**src/rtl/irq_sequencer.sv**
```systemverilog
// Interrupt entry sequencer: arbitrates NMI / INTR / single-step at instruction boundaries,
// runs the two-cycle INTA handshake, dispatches a vector and clears IF/TF. Option: IRQ_SINGLE_STEP_EN.
module irq_sequencer #(
    parameter logic [7:0] NMI_VECTOR   = 8'h02,
    parameter logic [7:0] STEP_VECTOR  = 8'h01,
    parameter int         INTA_TIMEOUT = 16,
    parameter int         UPD_TF       = 5,
    parameter int         UPD_IF       = 6
) (
    input  logic        clk,
    input  logic        reset_n,
    input  logic [15:0] flags,
    input  logic        inst_boundary,
    input  logic        irq_inhibit,
    input  logic        nmi,
    input  logic        intr,
    output logic        inta_req,
    input  logic        inta_ack,
    input  logic [7:0]  inta_data,
    output logic        irq_start,
    output logic [7:0]  irq_vector,
    input  logic        irq_ready,
    output logic [15:0] flags_in,
    output logic [8:0]  update_flags,
    output logic        inta_timeout
);

    typedef enum logic [2:0] {
        IDLE,
        INTA1,
        INTA2,
        DISPATCH,
        CLEAR
    } state_t;

    localparam logic [7:0] LAST_WAIT = 8'(INTA_TIMEOUT - 1);
    localparam logic [8:0] CLR_MASK  = (9'd1 << UPD_IF) | (9'd1 << UPD_TF);

    state_t     state;
    logic       nmi_q;
    logic       nmi_pending;
    logic [7:0] count;
    logic       step_req;
    logic       unused_flags;

`ifdef IRQ_SINGLE_STEP_EN
    assign step_req = flags[8];
`else
    assign step_req = 1'b0;
`endif

    assign unused_flags = ^{flags[15:10], flags[8:0]};

    // Entry always writes IF and TF as zero; no other flag is ever touched.
    assign flags_in = 16'h0000;

    always_ff @(posedge clk) begin
        if (!reset_n) begin
            state        <= IDLE;
            nmi_q        <= 1'b0;
            nmi_pending  <= 1'b0;
            count        <= 8'd0;
            inta_req     <= 1'b0;
            irq_start    <= 1'b0;
            irq_vector   <= 8'h00;
            update_flags <= 9'd0;
            inta_timeout <= 1'b0;
        end else begin
            nmi_q <= nmi;
            case (state)
                IDLE: begin
                    if (inst_boundary && !irq_inhibit) begin
                        if (nmi_pending) begin
                            irq_vector  <= NMI_VECTOR;
                            nmi_pending <= 1'b0;
                            irq_start   <= 1'b1;
                            state       <= DISPATCH;
                        end else if (intr && flags[9]) begin
                            inta_req <= 1'b1;
                            count    <= 8'd0;
                            state    <= INTA1;
                        end else if (step_req) begin
                            irq_vector <= STEP_VECTOR;
                            irq_start  <= 1'b1;
                            state      <= DISPATCH;
                        end
                    end
                end
                INTA1: begin
                    if (inta_ack) begin
                        inta_req <= 1'b0;
                        count    <= 8'd0;
                        state    <= INTA2;
                    end else if (count == LAST_WAIT) begin
                        inta_req     <= 1'b0;
                        inta_timeout <= 1'b1;
                        count        <= 8'd0;
                        state        <= IDLE;
                    end else begin
                        count <= count + 8'd1;
                    end
                end
                INTA2: begin
                    // First INTA2 cycle is the mandatory one-cycle gap with inta_req low.
                    if (!inta_req) begin
                        inta_req <= 1'b1;
                    end else if (inta_ack) begin
                        irq_vector   <= inta_data;
                        inta_timeout <= 1'b0;
                        inta_req     <= 1'b0;
                        count        <= 8'd0;
                        irq_start    <= 1'b1;
                        state        <= DISPATCH;
                    end else if (count == LAST_WAIT) begin
                        inta_req     <= 1'b0;
                        inta_timeout <= 1'b1;
                        count        <= 8'd0;
                        state        <= IDLE;
                    end else begin
                        count <= count + 8'd1;
                    end
                end
                DISPATCH: begin
                    if (irq_ready) begin
                        irq_start    <= 1'b0;
                        update_flags <= CLR_MASK;
                        state        <= CLEAR;
                    end
                end
                CLEAR: begin
                    update_flags <= 9'd0;
                    state        <= IDLE;
                end
                default: state <= IDLE;
            endcase
            // A fresh edge landing on the dispatch cycle re-arms the request rather than being lost.
            if (nmi && !nmi_q) begin
                nmi_pending <= 1'b1;
            end
        end
    end

endmodule
```
**config.mk**
```make
export PLATFORM = ihp-sg13g2
export DESIGN_NAME = irq_sequencer
export DESIGN_NICKNAME = d
export VERILOG_FILES = /design/src/rtl/irq_sequencer.sv
export SDC_FILE = /design/constraint.sdc
export NUM_CORES = 1
export LEC_CHECK = 0
export BUFFER_PORTS_ARGS = -buffer_cell sg13g2_buf_4
export CAP_MARGIN = 20
export CORE_ASPECT_RATIO = 0.8
export CORE_MARGIN = 22
export CORE_UTILIZATION = 40
export CTS_CLUSTER_DIAMETER = 30
export DETAILED_ROUTE_END_ITERATION = 7
export PLACE_DENSITY = 0.62
export SYNTH_ARGS = -nofsm -noshare
export SYNTH_HDL_FRONTEND = slang
export SYNTH_SLANG_ARGS = --single-unit
```
**constraint.sdc**
```tcl
create_clock -name clk -period 1.95 [get_ports clk]
set_input_delay 0 -clock clk [delete_from_list [all_inputs] [get_ports clk]]
set_output_delay 0 -clock clk [all_outputs]
set_load 0.02 [all_outputs]
```
## After elaboration in Yosys (flattened, before gate mapping)

Index checks and enable logic that the tools add are counted.
Widths: inputs -> output; s select.

| word-level totals | value |
|---|---|
| bits in registers | 33 |
| input port bits | 32 |
| output and inout port bits | 36 |
| logic and storage cells | 92 |

| operators by class | value |
|---|---|
| add/subtract/negate cells | 1 |
| eq/ne operators | 15 |
| multiplexer cells | 46 |
| reduce and logical (&&, ||, !) cells | 21 |

Operators with widths:

| operator | number |
|---|---|
| $mux 8 | 10 |
| $mux 3 | 8 |
| $pmux 8 s3 | 1 |
| $mux 1 | 20 |
| $pmux 9 s2 | 1 |
| $ne 2x2->1 const B | 8 |
| $pmux 8 s2 | 1 |
| $reduce_and 5->1 | 3 |
| $pmux 3 s4 | 1 |
| $reduce_bool 2->1 | 5 |
| $mux 9 | 1 |
| $add 8x1->8 const B | 1 |
| $eq 8x4->1 const B | 1 |
| $eq 3x2->1 const B | 2 |
| $ne 3x3->1 const B | 2 |
| $pmux 1 s3 | 2 |
| $reduce_and 6->1 | 1 |
| $reduce_bool 3->1 | 2 |
| $reduce_and 2->1 | 2 |
| $reduce_and 4->1 | 1 |
| $eq 3x1->1 const B | 1 |
| $eq 3x3->1 const B | 1 |
| $logic_and 1x1->1 | 3 |
| $logic_not 3->1 | 1 |
| other kinds (3) | 4 |

## Logic depth before layout (Yosys ltp)

Gate-level depths: netlist (run 1).

| depth | value |
|---|---|
| depth after elaboration | 5 |
| depth in mapped cells | 6 |
| mapped depth without buffers | 5 |

## Least setup slack after synthesis (run 1)

No wires, ideal clock.

| timing | value |
|---|---|
| path type | reg2reg |
| start point | reg inta_req |
| end point | reg count[3] |
| library setup time | 0.128 ns |
| arrival time | 0.817 ns |
| required time | 1.822 ns |
| setup slack | 1.005 ns |
| cell stages (with the launch flop) | 6 |
| path buffers | 0 |
| clock period less this slack | 0.945 ns |
| cell sequence | dfrbpq_1 nand3b_1 a21o_1 nor2_2 nand3_1 o21ai_1 |

| on the way | value |
|---|---|
| longest elaborated chain between the ends | 2 |

RTL lines:

| item | line | RTL |
|---|---|---|
| start, declared | 17 | `output logic inta_req,` |
| start signal, assigned | 63 | `inta_req <= 1'b0;` |
| start signal, assigned | 79 | `inta_req <= 1'b1;` |
| start signal, assigned | 91 | `inta_req <= 1'b0;` |
| $ne 2x2->1 (no line) | -- |  |
| $reduce_and 5->1 (no line) | -- |  |
| end signal, assigned | 100 | `count <= count + 8'd1;` |
| end signal, assigned | 120 | `count <= count + 8'd1;` |
| end, declared | 42 | `logic [7:0] count;` |

No other way between the ends.
A chain may end at the register's enable or synchronous reset.

## Final worst setup path (run 1)

| timing | value |
|---|---|
| start point | reg state[1] |
| end point | reg irq_vector[1] |

| on the way | value |
|---|---|
| longest elaborated chain between the ends | 3 |
| elaborated cells on any way between the ends | 9 |
| classes of those cells | eq/ne (5); mux (1); reduce/logical (3) |

RTL lines:

| item | line | RTL |
|---|---|---|
| start, declared | 39 | `state_t state;` |
| start signal, assigned | 59 | `state <= IDLE;` |
| start signal, assigned | 77 | `state <= DISPATCH;` |
| start signal, assigned | 81 | `state <= INTA1;` |
| $eq 3x2->1 / $logic_not 3->1 (equally long branches) | 70 | `case (state)` |
| $ne 2x2->1 (no line) / $reduce_bool 2->1 (equally long branches) | -- |  |
| $reduce_and 5->1 (no line) | -- |  |
| end signal, assigned | 108 | `irq_vector <= inta_data;` |
| end, declared | 21 | `output logic [7:0] irq_vector,` |

Parallel ways exist; a longest one is shown, timed or not.

==> implementation parameters, run 1 <==
Parameter                              Value

Worst setup path
  Top cell family by delay on the critical path ... simple AND/OR/NAND/NOR gates
  Cell repeated most along the worst path ... buf_1
  Critical path startpoint ... state[1]$_SDFFE_PN0P_
  Setup crit end kind ... flop
  CP max FO ... 8
  Slowest stage cell, crit path ... nand3_1
  Critical Path AT ... 1430 ps
  Data required time at the worst endpoint ... 2040 ps
  WP buf/inv ... 2
  List of cells traversed by the critical path ... buf_1, buf_1, o21ai_1, nand3_1, nand3b_1, and3_1
  Delay of the slowest cell on the worst path ... 340 ps
  Crit path launch type ... flop
  Worst setup path class ... flop to flop
  Startpoint of the lowest-slack register-to-register path ... state[1]$_SDFFE_PN0P_

Floorplan
  Die X-Extent ... 140 um
  Standard-cell rows ... 20
  Number of well-tap cells placed ... 0
  Core region area ... 0.00722 mm2
  Starting density of the core ... 40.7%
  I/O pin cnt ... 68
  Total die area ... 0.0169 mm2
  Chip height ... around 120 um

Clock tree
  Later-pin clock latency in the skew report ... 200 ps
  Sink Count ... 25
  Clock tree from TritonCTS ... done
  Clock root buffer master ... buf_4
  Number of buffers added for setup after CTS ... 0
  Clk slew on worst S/H paths ... 50 ps
  Post_cts resized ... 0
  Level count of the clock H-tree ... 2
  Cts bufs inserted ... 5
  Maximum clock insertion buffer count ... 2

Synthesis
  Number of warning messages in the yosys log ... 1
  Share of cell area taken by muxes after synthesis ... 0.617%
  Synth Cell Area ... 0.00294 mm2
  Mean cell area of the mapped netlist ... 14.3 um2
  Proportion of netlist area held by the largest area contributor ... 41.7%
  Fraction of the mapped netlist area in compound gates ... 14.9%
  Cell type with the largest total area after synthesis ... dfrbpq_1
  Area share of and/or/nand/nor cells after synthesis ... 28.1%
  #FFs+latches synth ... 25
  Xor/xnor cell area share of the yosys netlist ... 0.494%
  Unique cell type count in the Yosys netlist ... 34
  Dominant combinational cell family by area after synthesis ... simple AND/OR/NAND/NOR gates
  Register area share after synthesis ... around two fifths
  Main area contributors after synthesis ... dfrbpq_1 42%, o21ai_1 6.8%, a21oi_1 6.5%
  Most used DFF post-synth ... dfrbpq_1
  Gate count after technology mapping ... 205

Timing
  Final Worst Setup Slack ... 608 ps
  Ratio of final minimum period to clock period ... a little under 70%
  Worst slew margin ... a little under nine tenths
  Number of max-slew violations in the final report ... 0
  Setup-violating endpoint count in the final report ... 0
  Final-layout setup total negative slack ... 0 ps
  Post-Route Hold Slack ... 55.3 ps
  Max Freq ... 745 MHz
  Final count of hold timing violations ... 0
  Unrepaired setup endpoints after global routing ... no
  Final critical-path required period ... about 1300 ps
  Measured slew at the worst slew-check pin ... 354 ps
  Pins over their fanout limit ... 0
  Final setup skew ... between 9 and 10 ps

Placement
  IO buf count ... 29
  Post-Place Worst Slack ... 642 ps
  DP Wirelength ... 4530 um
  Final estimated routing congestion in global placement ... 0.526

Status
  Run status ... finished, final reports clean

Cells and area
  Area added between synthesis and finish ... 23.6%
  Post-layout nets ... around 300
  Number of antenna diodes ... 0
  Share of layout cells above drive strength 1 ... between 10% and 20%
  Count of filler cells inserted in the layout ... 438

Worst hold path
  Startpoint of the lowest-slack hold path ... inta_data[1]
  Worst hold path type ... primary input to flop

Route
  Residual DRC ... 0
  Count of antenna-violating nets left after detailed routing ... 0
  Uppermost routed layer ... Metal4
  Drt first pass iters ... 4
  Average detailed-routed wire length per instance ... around 22 um
  Post-route Metal2 wirelength ... 3050 um
  Wirelength, routed ... 5870 um
  Via count ... 1,407
  Number of design-rule violations left by the first detailed-router iteration ... 54
  Detailed-route vias per instance ... 5.19
  Total length of routed Metal3 wires ... 2810 um
  Total length of routed Metal4 wires ... 11 um

Global routing
  Pin count of the biggest net entering global routing ... 9
  Global-route usage over all layers ... 4.87%
  First-pass GRT wire length ... 9070 um
  Total congestion overflow ... 0
  Number of global-route vias before repair ... ~1,500
  Number of antenna violations at the first check in global routing ... 0

Pwr
  Static Leakage ... 241 nW
  Peak supply drop ... 3120 uV
  Pwr per Cell Area ... 389 mW/mm2

Run
  Maximum capacitance violations ... 0
## worst reg2reg max path: stages (launching register included)
cell	delay, ps
dfrbpq_1	230
buf_1	140
buf_1	130
o21ai_1	140
nand3_1	340
nand3b_1	120
and3_1	130
## power by group
| group | switching, mW | total (mW) | internal [mW] |
|---|---|---|---|
| sequential | 0.0345 | 0.789 | 0.754 |
| clock | 0.120 | 0.219 | 0.0996 |
| combinational | 0.242 | 0.404 | 0.162 |
## metrics by stage
step	utilization, %	cells	instance area (um2)	power, mW
floorplan	-	251	3270	1.15
detailed placement	47.1	254	3400	1.19
global route	50.3	271	3630	1.50
finish	50.3	271	3630	1.41
CTS	50.3	271	3630	1.42
global placement	47.1	254	3400	1.19
## flip-flops by register name (all words and copies together), names as in the netlist
register,flops
irq_start,1
irq_vector,8
state,3
nmi_q,1
nmi_pending,1
count,8
inta_req,1
update_flags,1
inta_timeout,1
## cells in the final DEF (no fill, tap or decap), drive strengths merged, types with 3 or more instances in the layout
cell         synthesis  layout
and3                 4       4
inv                  9      12
or2                  3       3
a21oi               21      21
tiehi                1      25
nand2                9       9
nor4                 3       3
nand3b               8       8
dlygate4sd3          0       9
dfrbpq              25      25
nand3               18      18
tielo                1      23
and2                 8       8
buf                 34      42
nor2                18      18
nor3                 4       4
nand2b               7       7
o21ai               22      22
## cell type report
type | count | area, um2 | share of cell area [%]
Tie cell | 48 | 348 | 9.59
Timing Repair Buffer | 46 | 626 | 17.2
Clock inverter | 3 | 16.3 | 0.449
Sequential cell | 25 | 1220 | 33.7
Inverter | 9 | 49.0 | 1.35
Clock buffer | 5 | 72.6 | 2.00
Multi-Input combinational cell | 135 | 1300 | 35.7
## Yosys cell counts (5+ instances only)
master / count
nor2_1: 16
and2_1: 8
nand3_1: 18
dfrbpq_1: 25
a21oi_1: 21
nand2b_1: 5
nand2_1: 9
inv_1: 9
buf_1: 25
o21ai_1: 22
nand3b_1: 8
## cell families after synthesis
group	after synthesis
compound gates	47
xor+xnor	1
buf+inv	43
flops	25
mux	1
other cells	2
simple gates	86
## what timing repair did
item	in CTS	in global routing
hold buffers	9	0
hold endpoints to repair	9	0
setup endpoints to repair	0	0
## worst paths after layout
kind / to / slack [ps] / cells after the start
min: irq_vector[1]$_SDFFE_PN0P_ / 60 / 3
max reg2reg: irq_vector[1]$_SDFFE_PN0P_ / 610 / 6
max: irq_vector[1]$_SDFFE_PN0P_ / 610 / 6
min reg2reg: irq_start$_SDFFE_PN0P_ / 300 / 2
## per-layer routing
layer   vias up  track usage (%)
Metal1      778                -
Metal2      623             11.5
Metal5        -                0
Metal3        6             8.34
Metal4        0                0
(Power assumes the default switching activity.)
==> inputs of run 2 (changes only) <==
--- a/config.mk
+++ b/config.mk
@@ -5,6 +5,7 @@
 export SDC_FILE = /design/constraint.sdc
 export NUM_CORES = 1
 export LEC_CHECK = 0
+export ABC_AREA = 1
 export BUFFER_PORTS_ARGS = -buffer_cell sg13g2_buf_4
 export CAP_MARGIN = 20
 export CORE_ASPECT_RATIO = 0.8
@@ -12,7 +13,7 @@
 export CORE_UTILIZATION = 40
 export CTS_CLUSTER_DIAMETER = 30
 export DETAILED_ROUTE_END_ITERATION = 7
-export PLACE_DENSITY = 0.62
+export PLACE_DENSITY = 0.66
 export SYNTH_ARGS = -nofsm -noshare
 export SYNTH_HDL_FRONTEND = slang
 export SYNTH_SLANG_ARGS = --single-unit
==> constraint.sdc (replaced) <==
create_clock -name clk -period 1.13 [get_ports clk]
set_input_delay 0 -clock clk [delete_from_list [all_inputs] [get_ports clk]]
set_output_delay 0 -clock clk [all_outputs]
set_load 0.02 [all_outputs]
==> implementation parameters, run 2 <==
Parameter                              Value

Status
  Run status ... finished, final reports clean

Clock tree
  Maximum clock insertion buffer count ... 2 (unchanged)
  Clock tree from TritonCTS ... done
  Clk slew on worst S/H paths ... 50 ps (about the same)
  Level count of the clock H-tree ... 2 (unchanged)
  Cts bufs inserted ... 5 (unchanged)
  Sink Count ... 25 (unchanged)
  Clock root buffer master ... buf_4
  Later-pin clock latency in the skew report ... 190 ps (about the same)

Cells and area
  Number of antenna diodes ... 0 (unchanged)
  Combined area of the multi-input logic cells ... 0.00128 mm2 (-1.4%)
  Total area of sequential cells ... 0.00123 mm2 (+0.44%)
  Highest-count cells in the layout ignoring fill and taps ... 34 x buf_4, 25 x tiehi, 23 x a21oi_1, 23 x tielo, 22 x dfrbpq_1
  Share of layout cells above drive strength 1 ... 29.5% (+14 points)
  Area added between synthesis and finish ... 39.6%
  Post-route standard cell area excluding fillers ... 0.00386 mm2 (+6.1%)
  Largest registers in the final layout ... count: 8 flops, irq_vector: 8 flops, state: 3 flops
  Most common cell after layout, fill and taps aside ... buf_4
  Count of filler cells inserted in the layout ... 395 (-9.8%)
  Final standard cell utilization of the core ... 57.9% (+7.6 points)
  Post-layout nets ... 323 (+7.0%)

Timing
  Final critical-path required period ... 1110 ps (-231 ps)
  Unrepaired setup endpoints after global routing ... yes
  Final Worst Setup Slack ... 18.7 ps (-589 ps)
  Worst slew margin ... 93.2% (+7.3 points)
  Max Freq ... 900 MHz (+21%)
  Pins over their fanout limit ... 0 (unchanged)
  Final count of hold timing violations ... 0 (unchanged)
  Measured slew at the worst slew-check pin ... 170 ps (-184 ps)
  Final setup skew ... 1.81 ps (-7.56 ps)
  Setup-violating endpoint count in the final report ... 0 (unchanged)
  Post-Route Hold Slack ... 15.2 ps (-40.2 ps)
  Ratio of final minimum period to clock period ... 98.3% (+30 points)
  Number of max-slew violations in the final report ... 0 (unchanged)

Route
  Count of antenna-violating nets left after detailed routing ... 0 (unchanged)
  Drt first pass iters ... 4 (unchanged)
  Total length of routed Metal4 wires ... 86 um (+680%)
  Number of design-rule violations left by the first detailed-router iteration ... 85 (+57%)
  Via count ... 1,409 (+0.14%)
  Wirelength, routed ... 5760 um (-1.8%)
  Detailed-route vias per instance ... 4.83 (-7.1%)
  Total length of routed Metal3 wires ... 2520 um (-10%)
  Post-route Metal2 wirelength ... 3160 um (+3.5%)
  Average detailed-routed wire length per instance ... 19.7 um (-8.8%)
  Residual DRC ... 0 (unchanged)

Placement
  DP Wirelength ... 4610 um (+1.8%)
  Post-Place Worst Slack ... -22.3 ps (-664 ps)
  Placed instance area ... 0.00348 mm2 (+2.3%)
  Final estimated routing congestion in global placement ... 0.513 (-2.5%)
  IO buf count ... 29 (unchanged)

Worst setup path
  Worst setup path class ... flop to flop
  Crit path launch type ... flop
  Number of gates on the worst path with buffers counted ... 9 (+3)
  Setup crit end kind ... flop
  Slowest stage cell, crit path ... dfrbpq_2
  Data required time at the worst endpoint ... 1200 ps (-840 ps)
  Delay of the slowest cell on the worst path ... 230 ps (-110 ps)
  Worst Reg2Reg Path Length in Cells ... 9 (+3)
  End point of the critical path ... irq_vector[5]$_SDFFE_PN0P_
  Setup slack of the worst register-to-register path ... 20 ps (-590 ps)
  WP buf/inv ... 3 (+1)
  Critical Path AT ... 1180 ps (-250 ps)
  Startpoint of the lowest-slack register-to-register path ... state[1]$_SDFFE_PN0P_
  Top cell family by delay on the critical path ... simple AND/OR/NAND/NOR gates
  List of cells traversed by the critical path ... inv_4, nor3_2, inv_4, nor2_2, a21oi_1, nand2_2, buf_2, a21oi_1, nor3_2
  CP max FO ... 5 (-3)
  Worst reg2reg endpoint ... irq_vector[5]$_SDFFE_PN0P_
  Critical path startpoint ... state[1]$_SDFFE_PN0P_

Synthesis
  Register area share after synthesis ... 44.3% (+2.7 points)
  Cell type with the largest total area after synthesis ... dfrbpq_1
  Synth Cell Area ... 0.00276 mm2 (-6.0%)
  Unique cell type count in the Yosys netlist ... 24 (-29%)
  Gate count after technology mapping ... 203 (-0.98%)
  Mean cell area of the mapped netlist ... 13.6 um2 (-5.1%)
  Main area contributors after synthesis ... dfrbpq_1 44%, a21oi_1 8.2%, nand2_1 7.1%
  Most used DFF post-synth ... dfrbpq_1
  Commonest cells post-synth ... 27 x nand2_1, 25 x a21oi_1, 25 x buf_1, 25 x dfrbpq_1, 20 x nor2_1
  Proportion of netlist area held by the largest area contributor ... 44.3% (+2.7 points)
  Number of warning messages in the yosys log ... 1 (unchanged)
  Most common cell in the netlist ... nand2_1
  #FFs+latches synth ... 25 (unchanged)

Pwr
  Total chip power ... 3.22 mW (+130%)
  Pwr per Cell Area ... 834 mW/mm2 (+110%)
  Peak supply drop ... 5210 uV (+67%)
  Static Leakage ... 191 nW (-21%)

Floorplan
  Starting density of the core ... 41.5% (+0.80 points)
  Chip height ... 118 um (-2.0%)
  Die X-Extent ... 137 um (-2.1%)
  Core region area ... 0.00665 mm2 (-7.9%)
  Number of well-tap cells placed ... 0 (unchanged)
  Standard-cell rows ... 19 (-5.0%)
  Total die area ... 0.0162 mm2 (-4.0%)
  I/O pin cnt ... 68 (unchanged)

Worst hold path
  Worst hold path type ... primary input to flop

Global routing
  Global-route usage over all layers ... 4.85% (-0.018 points)
  Total congestion overflow ... 0 (unchanged)
  Number of antenna violations at the first check in global routing ... 0 (unchanged)
  Pin count of the biggest net entering global routing ... 9 (unchanged)
  Number of global-route vias before repair ... 1,418 (-6.4%)
  First-pass GRT wire length ... 8780 um (-3.2%)

Run
  Maximum capacitance violations ... 0 (unchanged)
-- run 2: power by group --
group          switching, mW  internal, mW
sequential            0.0899          1.42
combinational          0.749         0.594
clock                  0.196         0.172
total                   1.03          2.18
-- run 2: repair_timing --
| item | 4_1_cts | 5_1_grt |
|---|---|---|
| gates cloned | 0 | 0 |
| setup endpoints to repair | 10 | 23 |
| hold buffers | 4 | 1 |
| gates resized for setup | 2 | 30 |
| setup buffers | 1 | 7 |
| hold endpoints to repair | 7 | 1 |
| pin swaps | 1 | 18 |
-- run 2: routing by layer --
| metal | global-route usage (%) | part of all wire, % | vias to the layer above |
|---|---|---|---|
| Metal1 | - | - | 787 |
| Metal2 | 12.2 | 55 | 593 |
| Metal3 | 7.80 | 44 | 29 |
| Metal4 | 0 | 1.5 | 0 |
| Metal5 | 0 | 0 | - |
-- run 2: cells by family after synthesis --
logic type | synth area share (%)
other | 0.526
XOR/XNOR | 0.526
AO/OA/AOI/OAI | 11.6
buffers and inverters | 12.0
flip-flops | 44.3
AND/OR/NAND/NOR | 31.0
-- run 2: area by class of cell --
cell class              instances  area share [%]
repair buffers                 61            20.0
flip-flops and latches         25            31.9
clock buffers                   5            1.88
multi-input cells             131            33.2
tie cells                      48            9.04
clock inverters                 3           0.424
inverters                      19            3.58
-- run 2: how the worst min path moves through the flow --
stage	endpoint	startpoint	cells past startpoint	slack, ps
finish	irq_vector[4]$_SDFFE_PN0P_	inta_data[4]	3	20
global route	irq_vector[0]$_SDFFE_PN0P_	inta_data[0]	3	3
CTS	irq_vector[4]$_SDFFE_PN0P_	inta_data[4]	3	3
detailed placement	nmi_q$_SDFF_PN0_	nmi	3	170
global placement	nmi_q$_SDFF_PN0_	nmi	3	170
floorplan	count[7]$_SDFFE_PN0P_	reset_n	2	90
-- run 2: tightest hold or removal path, stage by stage --
cell and delay (ps):
buf_4 60, a21oi_1 80, nor3_2 40
-- run 2: per-stage QoR --
step | setup TNS (ps) | cells
2_1_floorplan | 0 | 249
3_3_place_gp | -47.5 | 271
3_5_place_dp | -47.8 | 271
4_1_cts | -0.561 | 284
5_1_grt | -607 | 292
6_report | 0 | 292
